--- config.mk ---
export PLATFORM = ihp-sg13g2
export DESIGN_NAME = eval_stack_unit
export DESIGN_NICKNAME = d
export VERILOG_FILES = /design/src/rtl/eval_stack_unit.sv
export SDC_FILE = /design/constraint.sdc
export NUM_CORES = 1
export LEC_CHECK = 0
export BUFFER_PORTS_ARGS = -buffer_cell sg13g2_buf_2
export CAP_MARGIN = 20
export CELL_PAD_IN_SITES_DETAIL_PLACEMENT = 0
export CELL_PAD_IN_SITES_GLOBAL_PLACEMENT = 1
export CORE_MARGIN = 20
export CORE_UTILIZATION = 52
export CTS_CLUSTER_DIAMETER = 60
export DETAILED_ROUTE_END_ITERATION = 6
export PLACE_DENSITY = 0.92
export SETUP_SLACK_MARGIN = 0.5
export SLEW_MARGIN = 20
export SYNTH_ARGS = -nofsm -noshare
export SYNTH_HDL_FRONTEND = slang
export SYNTH_SLANG_ARGS = --single-unit
--- constraint.sdc ---
create_clock -name clk -period 4.5 [get_ports clk]
set_input_delay 0.45 -clock clk [delete_from_list [all_inputs] [get_ports clk]]
set_output_delay 0.45 -clock clk [all_outputs]
set_load 0.01 [all_outputs]
--- src/rtl/eval_stack_unit.sv ---
// Parametrised operand/evaluation stack with PUSH/POP/DUP/SWAP and ADD/SUB ALU ops.
// Optional multiplier for op 7 is enabled by defining EVAL_STACK_MUL_EN.
module eval_stack_unit #(
    parameter int WIDTH = 32,
    parameter int DEPTH = 16,
    localparam int CNT_W = $clog2(DEPTH) + 1
) (
    input  logic             clk,
    input  logic             rst,
    input  logic             trigger,
    input  logic [2:0]       op,
    input  logic [WIDTH-1:0] push_val,
    output logic [WIDTH-1:0] top,
    output logic [CNT_W-1:0] count,
    output logic             busy,
    output logic             done,
    output logic             err,
    output logic [1:0]       err_code,
    output logic [1:0]       state_dbg
);

    localparam int AW = $clog2(DEPTH);

    localparam logic [2:0] OP_NOP  = 3'd0;
    localparam logic [2:0] OP_PUSH = 3'd1;
    localparam logic [2:0] OP_POP  = 3'd2;
    localparam logic [2:0] OP_DUP  = 3'd3;
    localparam logic [2:0] OP_SWAP = 3'd4;
    localparam logic [2:0] OP_ADD  = 3'd5;
    localparam logic [2:0] OP_SUB  = 3'd6;
    localparam logic [2:0] OP_MUL  = 3'd7;

`ifdef EVAL_STACK_MUL_EN
    localparam logic MUL_EN = 1'b1;
`else
    localparam logic MUL_EN = 1'b0;
`endif

    typedef enum logic [1:0] {S_IDLE, S_READ, S_EXEC, S_DONE} state_t;

    // Handshake: trigger is sampled only in IDLE (busy=0); op/push_val are latched
    // with it. done pulses for one cycle, err/err_code are valid alongside it.
    state_t           state;
    logic [2:0]       op_r;
    logic [WIDTH-1:0] val_r;
    logic [WIDTH-1:0] top_r;
    logic [WIDTH-1:0] next_r;
    logic [CNT_W-1:0] count_r;
    logic             done_r;
    logic             err_r;
    logic [1:0]       err_code_r;

    // The top entry lives in top_r; mem only holds the entries beneath it.
    logic [WIDTH-1:0] mem [DEPTH];
    logic [AW-1:0]    push_idx;
    logic [AW-1:0]    next_idx;
    logic             mem_we;
    logic [AW-1:0]    mem_wa;
    logic [1:0]       chk_code;
    logic [WIDTH-1:0] alu_res;

    assign push_idx = count_r[AW-1:0] - AW'(1);
    assign next_idx = count_r[AW-1:0] - AW'(2);

    always_comb begin
        chk_code = 2'd0;
        if (op_r == OP_MUL && !MUL_EN)
            chk_code = 2'd3;
        else if (((op_r == OP_POP || op_r == OP_DUP) && count_r == '0) ||
                 (op_r >= OP_SWAP && count_r < CNT_W'(2)))
            chk_code = 2'd2;
        else if ((op_r == OP_PUSH || op_r == OP_DUP) && count_r == CNT_W'(DEPTH))
            chk_code = 2'd1;
    end

    always_comb begin
        case (op_r)
            OP_SUB:  alu_res = next_r - top_r;
`ifdef EVAL_STACK_MUL_EN
            OP_MUL:  alu_res = next_r * top_r;
`endif
            default: alu_res = next_r + top_r;
        endcase
    end

    // Only the old top ever gets written below: on PUSH/DUP it sinks, on SWAP it moves down.
    always_comb begin
        mem_we = 1'b0;
        mem_wa = push_idx;
        if (state == S_READ && chk_code == 2'd0 &&
            (op_r == OP_PUSH || op_r == OP_DUP) && count_r != '0) begin
            mem_we = 1'b1;
        end else if (state == S_EXEC && op_r == OP_SWAP) begin
            mem_we = 1'b1;
            mem_wa = next_idx;
        end
    end

    always_ff @(posedge clk) begin
        if (mem_we)
            mem[mem_wa] <= top_r;
    end

    always_ff @(posedge clk or posedge rst) begin
        if (rst) begin
            state      <= S_IDLE;
            op_r       <= OP_NOP;
            val_r      <= '0;
            top_r      <= '0;
            next_r     <= '0;
            count_r    <= '0;
            done_r     <= 1'b0;
            err_r      <= 1'b0;
            err_code_r <= 2'd0;
        end else begin
            done_r <= 1'b0;
            case (state)
                S_IDLE: begin
                    if (trigger) begin
                        op_r       <= op;
                        val_r      <= push_val;
                        err_r      <= 1'b0;
                        err_code_r <= 2'd0;
                        state      <= S_READ;
                    end
                end
                S_READ: begin
                    if (chk_code != 2'd0) begin
                        err_r      <= 1'b1;
                        err_code_r <= chk_code;
                        done_r     <= 1'b1;
                        state      <= S_DONE;
                    end else begin
                        case (op_r)
                            OP_NOP: begin
                                done_r <= 1'b1;
                                state  <= S_DONE;
                            end
                            OP_PUSH: begin
                                top_r   <= val_r;
                                count_r <= count_r + CNT_W'(1);
                                done_r  <= 1'b1;
                                state   <= S_DONE;
                            end
                            OP_POP: begin
                                top_r   <= (count_r >= CNT_W'(2)) ? mem[next_idx] : '0;
                                count_r <= count_r - CNT_W'(1);
                                done_r  <= 1'b1;
                                state   <= S_DONE;
                            end
                            OP_DUP: begin
                                count_r <= count_r + CNT_W'(1);
                                done_r  <= 1'b1;
                                state   <= S_DONE;
                            end
                            default: begin
                                next_r <= mem[next_idx];
                                state  <= S_EXEC;
                            end
                        endcase
                    end
                end
                S_EXEC: begin
                    if (op_r == OP_SWAP) begin
                        top_r <= next_r;
                    end else begin
                        top_r   <= alu_res;
                        count_r <= count_r - CNT_W'(1);
                    end
                    done_r <= 1'b1;
                    state  <= S_DONE;
                end
                default: state <= S_IDLE;
            endcase
        end
    end

    assign top       = top_r;
    assign count     = count_r;
    assign busy      = (state != S_IDLE);
    assign done      = done_r;
    assign err       = err_r;
    assign err_code  = err_code_r;
    assign state_dbg = state;

endmodule

* Word-level counts from Yosys, hierarchy flattened
Memory sizes are Yosys's and may differ from the RTL's. Cells that the tools add are included.
Storage, ports and cells: ROM bits 0, logic and storage cells 94, memory bits (writable) 512, input bits 38, memories 1, latch bits 0, flip-flop bits (word level) 110
Memory list:
- mem | words 16, bits a word 32, rd ports 1, clocked after Yosys merged registers in 0, wr ports 1, RTL line 54 | logic [WIDTH-1:0] mem [DEPTH];
Operators by class: shifts and indexed selects 0, reduce and logical (&&, ||, !) cells 26, eq/ne operators 15, mux-type cells 32, div/mod/pow operators 0, bitwise operators 2, add/subtract/negate cells 6, multipliers 0, order comparisons 3
Operators by type and width (number):
- two-way mux 32 bit | 4
- case mux 32 bit (2 select lines) | 2
- adder 32 bit | 1
- subtractor 32 bit | 1
- case mux 5 bit (2 select lines) | 2
- two-way mux 1 bit | 11
- two-way mux 2 bit | 5
- two-way mux 5 bit | 2
- equality test 3 bit (second input constant) | 3
- AND reduction 3 bit | 3
- two-way mux 4 bit | 2
- nonzero test 2 bit | 4
- logical AND 1 bit | 7
- equality test 3 x 2 -> 1 bit (second input constant) | 2
- != test 2 bit (second input constant) | 3
- != test 3 bit (second input constant) | 2
- case mux 2 bit (3 select lines) | 1
- adder 5 x 1 -> 5 bit (second input constant) | 1
- equality test 5 bit (second input constant) | 1
- >= comparator 5 x 2 -> 1 bit (second input constant) | 1
- zero test 5 bit | 1
- less-than comparator 5 x 2 -> 1 bit (second input constant) | 1
- nonzero test 5 bit | 1
- subtractor 5 x 1 -> 5 bit (second input constant) | 1
- 17 further kinds | 22

* Logic depth before layout (Yosys ltp)
Gate-level depths: netlist (run 1).
word-level depth 13, gate-level depth with buffers 28, depth with buffers taken out 20

* Least setup slack after synthesis (run 1)
No wires, ideal clock.
path type register to register, start reg top_r[0], in the netlist top[0], end reg top_r[31], in the netlist top[31], path slack 1199 ps, stages on the path, launching flop included 25, setup time 132 ps, period minus slack after synthesis 3301 ps, arrival 3168 ps, required time 4368 ps, cells stage by stage dfrbpq_1 -> buf_8 -> or4_1 -> buf_4 -> o21ai_1 -> xor2_1 -> xnor2_1 -> nor4_1 -> a21oi_2 -> a22oi_1 -> buf_4 -> nand4_1 -> and3_1 -> buf_4 -> a21oi_2 -> nand4_1 -> nand4_1 -> a221oi_1 -> o21ai_1 -> a221oi_1 -> nor4_2 -> or2_1 -> and4_1 -> or3_1 -> nand4_1
Between the ends: longest elaborated chain between the ends 4
Ends and longest elaborated chain:
- start: declaration | RTL line 46 | logic [WIDTH-1:0] top_r;
- start signal: assignment | RTL line 140 | top_r <= val_r;
- start signal: assignment | RTL line 146 | top_r <= (count_r >= CNT_W'(2)) ? mem[next_idx] : '0;
- start signal: assignment | RTL line 165 | top_r <= next_r;
- adder 32 bit or subtractor 32 bit (tied branches) | RTL line 82, 78
- two-way mux 32 bit (*) | RTL line 77 | case (op_r)
- two-way mux 32 bit (*) | RTL line 164 | if (op_r == OP_SWAP) begin
- case mux 32 bit (2 select lines) (*) | RTL line 117 | case (state)
Every way passes the cells marked *; elsewhere a longest branch is shown, timed or not. A chain may end at the register's enable or synchronous reset.

* Final worst setup path (run 1)
Ends and elaborated chain as after synthesis.

==> impl_metrics.py, run 1 <==
metrics = {
    "status": {
        "status": "complete, but fails checks",
        "violations": "max-fanout violations",
    },
    "synth": {
        "synth_area_leaders": "dfrbpq_1 (52%), mux2_1 (18%), buf_1 (3.8%)",
        "synth_cells": 2948,
        "ys_ff_latch": 622,
        "yosysTopAreaCellShare": 0.521,
        "synthDistinctLibCells": 38,
        "synth.avg_cell_area_sq_um": 19.8,
        "yosys.area.top_type": "dfrbpq_1",
        "yosysWarnings": 1,
        "ys_seq_area_frac": 0.521,
        "synth.cell_area_sq_mm": 0.0585,
    },
    "sta": {
        "rsz0062_at_grt": "false",
        "slew_headroom": 0.628,
        "clock-skew-final_ns": 0.00722,
        "tns_ns": 0,
        "worst_slew_pin_slew_ns": 0.933,
        "timing.final.crit_share": 0.835,
        "hold_viol": 0,
        "drv_fanout": 2,
        "drv_slew": 0,
        "setup_viol": 0,
        "period_needed_ns": 3.76,
        "max_freq_mhz": 266,
    },
    "floorplanning": {
        "top_level_ports": 82,
        "die_area_sq_mm": 0.141,
        "fp.dieW_um": 375,
        "die_y_um": 375,
        "num_rows": 88,
        "start_util": 0.525,
        "taps": 0,
        "fp.coreArea_sq_mm": 0.111,
    },
    "final_layout": {
        "multi_input_area_sq_mm": 0.0249,
        "seq_area_sq_mm": 0.0305,
        "area_growth_pct": 17.1,
        "nets": 3727,
        "drive_above_1_share": 0.0659,
        "nFillCells": 5306,
        "layout_common_cells": "dfrbpq_1 (620), mux2_1 (580), tiehi (512), buf_1 (375), o21ai_1 (244)",
        "final_common_cell": "dfrbpq_1",
    },
    "worst_setup_path": {
        "required_ns": 4.70,
        "cp-end-kind": "flip-flop",
        "cp.depth": 24,
        "cpMostUsedCell": "nand4_1",
        "critPathKind": "reg2reg",
        "startpoint_type": "flip-flop",
        "cp_slowest_cell": "dfrbpq_1",
        "crit_buf_inv": 4,
        "slowest_delay_ns": 0.24,
        "cp_max_fo": 8,
        "r2r_cells": 24,
        "arrival_ns": 3.96,
        "path_cells": "nor4_2 > buf_1 > nand3_1 > nand2_1 > xnor2_1 > a221oi_1 > buf_2 > a21oi_2 > a22oi_1 > buf_2 > nand4_1 > and3_1 > a21oi_2 > nand4_1 > nand4_1 > a221oi_1 > buf_2 > o21ai_1 > a221oi_1 > nor4_2 > or2_1 > and4_1 > or3_1 > nand4_1",
        "crit_family": "simple AND/OR/NAND/NOR gates",
    },
    "pwr": {
        "swShare": 0.300,
        "p_seq_frac": 0.440,
        "power.density_mw_per_mm2": 363,
        "p_total_mw": 24.9,
        "leakagePower_nw": 3160,
        "netSwitchingPower_mw": 7.46,
        "internal-power_mw": 17.4,
        "clockPowerShare": 0.222,
        "power_frac_comb": 0.337,
        "peakVddDrop_uv": 12100,
    },
    "cts": {
        "insertion_delay_ns": 0.34,
        "cts_tree": "done",
        "htree_levels": 4,
        "clk_pin_slew_ns": 0.03,
        "cts_num_sinks": 622,
        "clockBufferDepth": 3,
        "cts_root_buf": "buf_16",
        "cts_buffers": 99,
    },
    "flow_run": {
        "cap_viol_max_count": 0,
    },
    "routing": {
        "avgRoutedWirePerCell_um": 34.5,
        "vias_per_cell": 6.56,
        "totalWireLength_mm": 128,
        "vias": 24441,
        "firstDrtPassIters": 4,
        "drc_errors": 0,
        "antenna_left": 0,
        "drt_iter0_drc": 1351,
    },
    "hold_path": {
        "hp-class": "in2reg",
        "min_path_cells": 2,
    },
    "place": {
        "gp_congestion": 0.497,
        "io_buffer_count": 81,
        "dp.final_hpwl_mm": 96.7,
    },
    "global_route": {
        "grt_max_degree": 17,
        "track_usage": 0.116,
        "grt_pass1_wl_mm": 191,
        "overflow": 0,
        "antenna_found_initial": 0,
        "grt_pass1_vias": 24611,
    },
}
## per-stage QoR
| stage | hold WS, ns | util | setup WS [ns] | instance area [sq um] | instances |
|---|---|---|---|---|---|
| finish | 0.266 | 0.614 | 0.740 | 68500 | 3723 |
| global route | 0.209 | 0.614 | 0.472 | 68400 | 3715 |
| CTS | 0.213 | 0.612 | 0.568 | 68200 | 3694 |
| detailed placement | 0.275 | 0.564 | 0.431 | 62800 | 3560 |
| global placement | 0.269 | 0.564 | 0.533 | 62800 | 3560 |
| floorplan | 0.260 | - | 1.20 | 62200 | 3459 |
## final cells by class
type,count,share of cell area
multi-input combinational,1917,0.364
antenna,8,0.000636
timing repair buffer,476,0.0533
tie,512,0.0543
clock inverter,9,0.000874
sequential,622,0.445
clock buffer,118,0.0772
inverter,61,0.00493
## registers in the layout, indices dropped and copies added, names as in the netlist
register and cells:
err_code 2, val_r 32, top 32, mem 512, next_r 32, state_dbg 2
err 1, done 1, count 5, op_r 3
## power groups by stage
stage               clock (mW)  combinational, mW  sequential [mW]
floorplan                    0               6.04             10.6
global route              5.73               9.07             11.1
detailed placement           0               8.05             11.0
CTS                       5.52               8.16             10.9
finish                    5.52               8.39             10.9
global placement             0               7.97             10.9
## path summary, 6_finish.rpt
path,end,slack (ns),startpoint
min in group asynchronous,val_r[16],0.46,rst
max in group asynchronous,next_r[19],3.08,rst
max,top[31],0.74,top[0]
max reg2reg,top[31],0.74,top[0]
min reg2reg,mem[11][22],0.28,mem[11][22]
min,err,0.27,trigger
## cell families (layout without fill, tap and decap cells)
kind of cell	count (synthesis)	in the layout	share of synthesized area
DFF	622	622	0.521
other	1	520	0.000124
and+or+nand+nor	600	600	0.0876
AOI/OAI and AO/OA	594	594	0.105
muxes	623	623	0.208
buffers and inverters	408	664	0.0533
xor gates and xnor gates	100	100	0.0248
## cell usage after synthesis (all sizes together)
| library cell | instances |
|---|---|
| nand3 | 44 |
| and2 | 36 |
| a22oi | 81 |
| dfrbpq | 622 |
| nand2b | 54 |
| a21oi | 152 |
| nor2 | 102 |
| or4 | 2 |
| nand2 | 221 |
| inv | 61 |
| a21o | 27 |
| nand3b | 3 |
| or3 | 9 |
| and3 | 13 |
| nand4 | 18 |
| xnor2 | 77 |
| mux2 | 580 |
| buf | 347 |
| nor2b | 16 |
| mux4 | 43 |
| o21ai | 244 |
| xor2 | 23 |
| and4 | 6 |
| tiehi | 1 |
| nor3 | 46 |
| a221oi | 90 |
| or2 | 17 |
| nor4 | 13 |
## per-layer routing
| metal | wire length, um | part of all wire | global-route usage |
|---|---|---|---|
| Metal5 | 96 | 0.00075 | 0 |
| Metal4 | 5590 | 0.044 | 0.00452 |
| Metal3 | 57300 | 0.45 | 0.187 |
| Metal2 | 65500 | 0.51 | 0.283 |
## repair_timing
| item | in CTS | in global routing |
|---|---|---|
| gates resized for setup | 0 | 13 |
| setup buffers | 7 | 21 |
| setup endpoints to repair | 2 | 4 |
| hold buffers | 0 | 0 |
| pin swaps | 4 | 12 |
No activity file was read; power rests on OpenSTA's default activity.
==> inputs of run 2 (changes only) <==
--- a/config.mk
+++ b/config.mk
@@ -5,15 +5,16 @@
 export SDC_FILE = /design/constraint.sdc
 export NUM_CORES = 1
 export LEC_CHECK = 0
+export ABC_AREA = 1
 export BUFFER_PORTS_ARGS = -buffer_cell sg13g2_buf_2
 export CAP_MARGIN = 20
 export CELL_PAD_IN_SITES_DETAIL_PLACEMENT = 0
 export CELL_PAD_IN_SITES_GLOBAL_PLACEMENT = 1
 export CORE_MARGIN = 20
-export CORE_UTILIZATION = 52
+export CORE_UTILIZATION = 45
 export CTS_CLUSTER_DIAMETER = 60
 export DETAILED_ROUTE_END_ITERATION = 6
-export PLACE_DENSITY = 0.92
+export PLACE_DENSITY = 0.88
 export SETUP_SLACK_MARGIN = 0.5
 export SLEW_MARGIN = 20
 export SYNTH_ARGS = -nofsm -noshare
==> constraint.sdc (replaced) <==
create_clock -name clk -period 3.3 [get_ports clk]
set_input_delay 0.33 -clock clk [delete_from_list [all_inputs] [get_ports clk]]
set_output_delay 0.33 -clock clk [all_outputs]
set_load 0.01 [all_outputs]
==> impl_metrics.py, run 2 <==
metrics = {
    "status": {
        "status": "complete, but fails checks",
        "violations": "max-fanout violations, negative setup slack",
    },
    "sta": {
        "clock-skew-final_ns": 0.0109,
        "slew_headroom": 0.774,
        "drv_slew": 0,
        "tns_ns": -8.41,
        "drv_fanout": 1,
        "fin_ws_ns": -0.716,
        "rsz0062_at_grt": "true",
        "period_needed_ns": 4.02,
        "worst_slew_pin_slew_ns": 0.568,
        "max_freq_mhz": 249,
        "worst_hold_slack_ns": 0.174,
        "timing.final.crit_share": 1.22,
        "setup_viol": 17,
        "hold_viol": 0,
    },
    "floorplanning": {
        "start_util": 0.455,
        "taps": 0,
        "die_area_sq_mm": 0.156,
        "die_y_um": 395,
        "top_level_ports": 82,
        "num_rows": 93,
        "fp.coreArea_sq_mm": 0.125,
        "fp.dieW_um": 395,
    },
    "pwr": {
        "leakagePower_nw": 3790,
        "power_frac_comb": 0.378,
        "p_seq_frac": 0.411,
        "peakVddDrop_uv": 18400,
        "clockPowerShare": 0.211,
        "swShare": 0.328,
        "p_total_mw": 36.8,
        "netSwitchingPower_mw": 12.1,
        "internal-power_mw": 24.7,
        "power.density_mw_per_mm2": 517,
    },
    "global_route": {
        "grt_pass1_vias": 28380,
        "overflow": 0,
        "gr-usage-metal4": 0.0104,
        "grt.busiest_layer": "Metal2",
        "grt_util_metal2": 0.274,
        "grt_max_degree": 17,
        "antenna_found_initial": 1,
        "grt_pass1_wl_mm": 205,
        "metal3_usage": 0.179,
        "track_usage": 0.113,
    },
    "routing": {
        "vias": 30036,
        "drc_errors": 0,
        "totalWireLength_mm": 143,
        "firstDrtPassIters": 7,
        "vias_per_cell": 6.05,
        "drt_iter0_drc": 2077,
        "antenna_left": 0,
        "avgRoutedWirePerCell_um": 28.7,
    },
    "final_layout": {
        "drive_above_1_share": 0.0876,
        "fin_util": 0.570,
        "largest_reg_flops": 512,
        "nets": 4970,
        "area_growth_pct": 25.3,
        "final_common_cell": "buf_1",
        "max_flop_register": "mem",
        "n_antenna_cell": 0,
        "layout_common_cells": "buf_1 (758), o21ai_1 (712), nand2_1 (664), dfrbpq_1 (615), tiehi (512)",
    },
    "worst_setup_path": {
        "cpMostUsedCell": "buf_1",
        "startpoint_type": "flip-flop",
        "required_ns": 3.52,
        "cp_slowest_cell": "dfrbpq_2",
        "r2r_cells": 49,
        "slowest_delay_ns": 0.20,
        "cp_max_fo": 7,
        "cp-end-kind": "flip-flop",
        "arrival_ns": 4.24,
        "critPathKind": "reg2reg",
    },
    "synth": {
        "synthDistinctLibCells": 40,
        "yosysWarnings": 1,
        "synth_common_cells": "nand2_1 (712), o21ai_1 (712), dfrbpq_1 (622)",
        "synth_cells": 3690,
        "yosysTopAreaCellShare": 0.537,
        "yosys_most_used_dff": "dfrbpq_1",
        "yosys.area.top_type": "dfrbpq_1",
        "ys_seq_area_frac": 0.537,
        "synth.cell_area_sq_mm": 0.0568,
        "ys_ff_latch": 622,
        "synth_area_leaders": "dfrbpq_1 (54%), o21ai_1 (11%), nand2_1 (9.1%)",
        "synth.avg_cell_area_sq_um": 15.4,
    },
    "cts": {
        "clk_pin_slew_ns": 0.03,
        "cts.hold.buffers_added": 0,
        "cts_tree": "done",
        "cts_buffers": 103,
        "clockBufferDepth": 3,
        "cts_num_sinks": 622,
        "insertion_delay_ns": 0.35,
        "htree_levels": 4,
        "cts_root_buf": "buf_16",
    },
    "flow_run": {
        "cap_viol_max_count": 0,
    },
    "hold_path": {
        "min_path_cells": 2,
        "hp-class": "in2reg",
    },
    "place": {
        "gp_congestion": 0.483,
        "dp.final_hpwl_mm": 101,
        "io_buffer_count": 81,
    },
}
## run 2: power groups by stage
stage	sequential (mW)	clock, mW	combinational [mW]
floorplan	14.8	0	7.38
global placement	15.1	0	10.8
detailed placement	15.2	0	10.9
CTS	15.1	7.77	12.1
global route	15.3	8.06	15.2
finish	15.1	7.76	13.9
## run 2: per-stage QoR
stage	cells	worst slack (ns)	area (sq um)
2_1_floorplan	4201	0.304	60500
3_3_place_gp	4483	-0.00766	62600
3_5_place_dp	4483	-0.0862	62600
4_1_cts	4822	0.0266	69700
5_1_grt	4968	-0.928	71100
6_report	4968	-0.716	71100
## run 2: path summary, 6_finish.rpt
path                               to  slack [ns]   startpoint
setup / recovery              top[31]       -0.72      op_r[0]
hold / removal               val_r[7]        0.17  push_val[7]
setup reg to reg              top[31]       -0.72      op_r[0]
hold reg to reg            mem[6][20]        0.28   mem[6][20]
max in group asynchronous     top[24]        2.09          rst
min in group asynchronous    val_r[3]        0.42          rst
## run 2: layout make-up
type                    count  area [sq um]
clock inverters            20           131
clock buffers             121          5400
multi-input cells        2540         22800
repair buffers            928          7210
inverters                 225          1350
tie cells                 512          3720
fillers                  6569         53600
flip-flops and latches    622         30500
## run 2: kinds of logic after synthesis
| family | count (synthesis) | synth area share |
|---|---|---|
| AO/OA/AOI/OAI | 1000 | 0.164 |
| XOR/XNOR | 46 | 0.0118 |
| buffers and inverters | 527 | 0.0653 |
| flip-flops | 622 | 0.537 |
| multiplexers | 33 | 0.0105 |
| other | 1 | 0.000128 |
| AND/OR/NAND/NOR | 1461 | 0.211 |
## run 2: worst max-delay path, delay by kind of cell, from the launching register on
kind / cells / cell delay (ns)
buffers and inverters: 32 / 2.34
AND/OR/NAND/NOR: 12 / 0.75
AO/OA/AOI/OAI: 4 / 0.45
flip-flops: 1 / 0.20
XOR/XNOR: 1 / 0.17
## run 2: repair_timing
action | CTS | global route
pin swaps | 32 | 33
gates resized for setup | 38 | 101
setup buffers | 198 | 146
setup endpoints to repair | 109 | 378
## run 2: metal layers
layer / wire length [um] / vias to the layer above
Metal1: - / 14734
Metal2: 69900 / 13914
Metal3: 60600 / 1348
Metal4: 12100 / 40
Metal5: 176 / -
==> inputs of run 3 (changes only) <==
--- a/config.mk
+++ b/config.mk
@@ -14,7 +14,7 @@
 export CORE_UTILIZATION = 45
 export CTS_CLUSTER_DIAMETER = 60
 export DETAILED_ROUTE_END_ITERATION = 6
-export PLACE_DENSITY = 0.88
+export PLACE_DENSITY_LB_ADDON = 0.3
 export SETUP_SLACK_MARGIN = 0.5
 export SLEW_MARGIN = 20
 export SYNTH_ARGS = -nofsm -noshare
==> impl_metrics.py, run 3 (same netlist as run 2, synthesis figures left out) <==
metrics = {
    "status": {
        "status": "complete, but fails checks",
        "violations": "max-fanout violations, negative setup slack",
    },
    "hold_path": {
        "hp-class": "in2reg",
    },
    "floorplanning": {
        "top_level_ports": 82,
        "taps": 0,
        "fp.dieW_um": 395,
        "die_area_sq_mm": 0.156,
        "num_rows": 93,
        "fp.coreArea_sq_mm": 0.125,
        "start_util": 0.455,
        "die_y_um": 395,
    },
    "worst_setup_path": {
        "crit_buf_inv": 13,
        "crit_family": "simple AND/OR/NAND/NOR gates",
        "slowest_delay_ns": 0.23,
        "critPathKind": "reg2reg",
        "cp_slowest_cell": "dfrbpq_2",
        "required_ns": 3.51,
        "cp_max_fo": 2,
        "cp-end-kind": "flip-flop",
        "cpMostUsedCell": "nand2_2",
        "arrival_ns": 3.63,
        "startpoint_type": "flip-flop",
    },
    "routing": {
        "avgRoutedWirePerCell_um": 28.2,
        "drt_iter0_drc": 1543,
        "drc_errors": 0,
        "antenna_left": 0,
        "vias": 28190,
        "vias_per_cell": 5.86,
        "firstDrtPassIters": 5,
        "totalWireLength_mm": 136,
    },
    "final_layout": {
        "final_common_cell": "o21ai_1",
        "fin_area_sq_mm": 0.0697,
        "layout_common_cells": "o21ai_1 (712), nand2_1 (673), buf_1 (618), dfrbpq_1 (616), tiehi (512)",
        "nFillCells": 6942,
        "max_flop_register": "mem",
        "nets": 4804,
        "largest_reg_flops": 512,
        "drive_above_1_share": 0.0841,
        "area_growth_pct": 22.8,
        "n_antenna_cell": 0,
    },
    "cts": {
        "clockBufferDepth": 3,
        "cts_num_sinks": 622,
        "cts_buffers": 105,
        "cts_root_buf": "buf_16",
        "insertion_delay_ns": 0.35,
        "clk_pin_slew_ns": 0.02,
        "htree_levels": 4,
        "cts.hold.buffers_added": 0,
        "cts_tree": "done",
    },
    "sta": {
        "clock-skew-final_ns": 0.00743,
        "timing.final.crit_share": 1.04,
        "rsz0062_at_grt": "true",
        "worst_hold_slack_ns": 0.178,
        "drv_fanout": 1,
        "slew_headroom": 0.798,
        "period_needed_ns": 3.43,
        "hold_viol": 0,
        "drv_slew": 0,
        "worst_slew_pin_slew_ns": 0.507,
        "max_freq_mhz": 292,
        "fin_ws_ns": -0.125,
        "setup_viol": 11,
    },
    "place": {
        "gp_congestion": 0.470,
        "placed_area_sq_mm": 0.0630,
        "dp.final_hpwl_mm": 103,
        "io_buffer_count": 81,
        "dp_slack_ns": -0.0768,
    },
    "pwr": {
        "power.density_mw_per_mm2": 503,
        "peakVddDrop_uv": 20100,
        "leakagePower_nw": 3810,
    },
    "global_route": {
        "antenna_found_initial": 0,
        "overflow": 0,
        "grt_max_degree": 17,
        "track_usage": 0.111,
        "grt_pass1_wl_mm": 201,
        "grt_pass1_vias": 27852,
    },
    "flow_run": {
        "cap_viol_max_count": 0,
    },
}
==> run 3: cell count changes in the layout (fill, tap and decap cells not counted), moves of 6 or more <==
| cell | previous run | this run |
|---|---|---|
| buf_2 | 154 | 132 |
| nand2_2 | 66 | 57 |
| inv_1 | 209 | 215 |
| buf_1 | 758 | 618 |
| nand2_1 | 664 | 673 |
==> run 3: report_power, final <==
group,switching (mW),internal [mW]
Combinational,7.76,4.53
Sequential,0.994,14.1
Clock,2.54,5.17
==> run 3: timing repair <==
| item | CTS | global route |
|---|---|---|
| gates resized for setup | 39 | 43 |
| hold endpoints to repair | 0 | 0 |
| pin swaps | 21 | 34 |
| setup buffers | 83 | 41 |
| endpoints found under the setup margin | 99 | 97 |
==> run 3: final cells by class <==
cell class	instances	area, sq um	area share
inverters	225	1350	0.0194
multi-input cells	2540	22800	0.327
clock inverters	34	234	0.00336
flip-flops and latches	622	30500	0.437
tie cells	512	3720	0.0533
repair buffers	760	5850	0.0838
clock buffers	120	5290	0.0759
==> run 3: worst paths after layout <==
kind	start	endpoint	slack (ns)	cells after the start
max	top[1]	top[26]	-0.13	38
min	push_val[8]	val_r[8]	0.18	2
max reg2reg	top[1]	top[26]	-0.13	38
min reg2reg	mem[1][11]	mem[1][11]	0.28	2
max in group asynchronous	rst	next_r[24]	2.16	5
min in group asynchronous	rst	top[8]	0.44	3
==> run 3: routing by layer <==
layer / global-route usage / vias up / routed length, um
Metal1: - / 14440 / -
Metal2: 0.269 / 13037 / 70700
Metal3: 0.182 / 703 / 60200
Metal4: 0.00194 / 10 / 4800
Metal5: 0 / - / 48
==> run 3: metrics by stage <==
stage / setup TNS (ns) / utilization / power (mW) / cells
global placement: -0.0685 / 0.505 / 26.3 / 4535
floorplan: 0 / - / 22.2 / 4201
CTS: -0.0243 / 0.556 / 34.7 / 4772
global route: -4.52 / 0.559 / 36.9 / 4813
finish: -1.07 / 0.559 / 35.1 / 4813
detailed placement: -0.114 / 0.505 / 26.4 / 4535
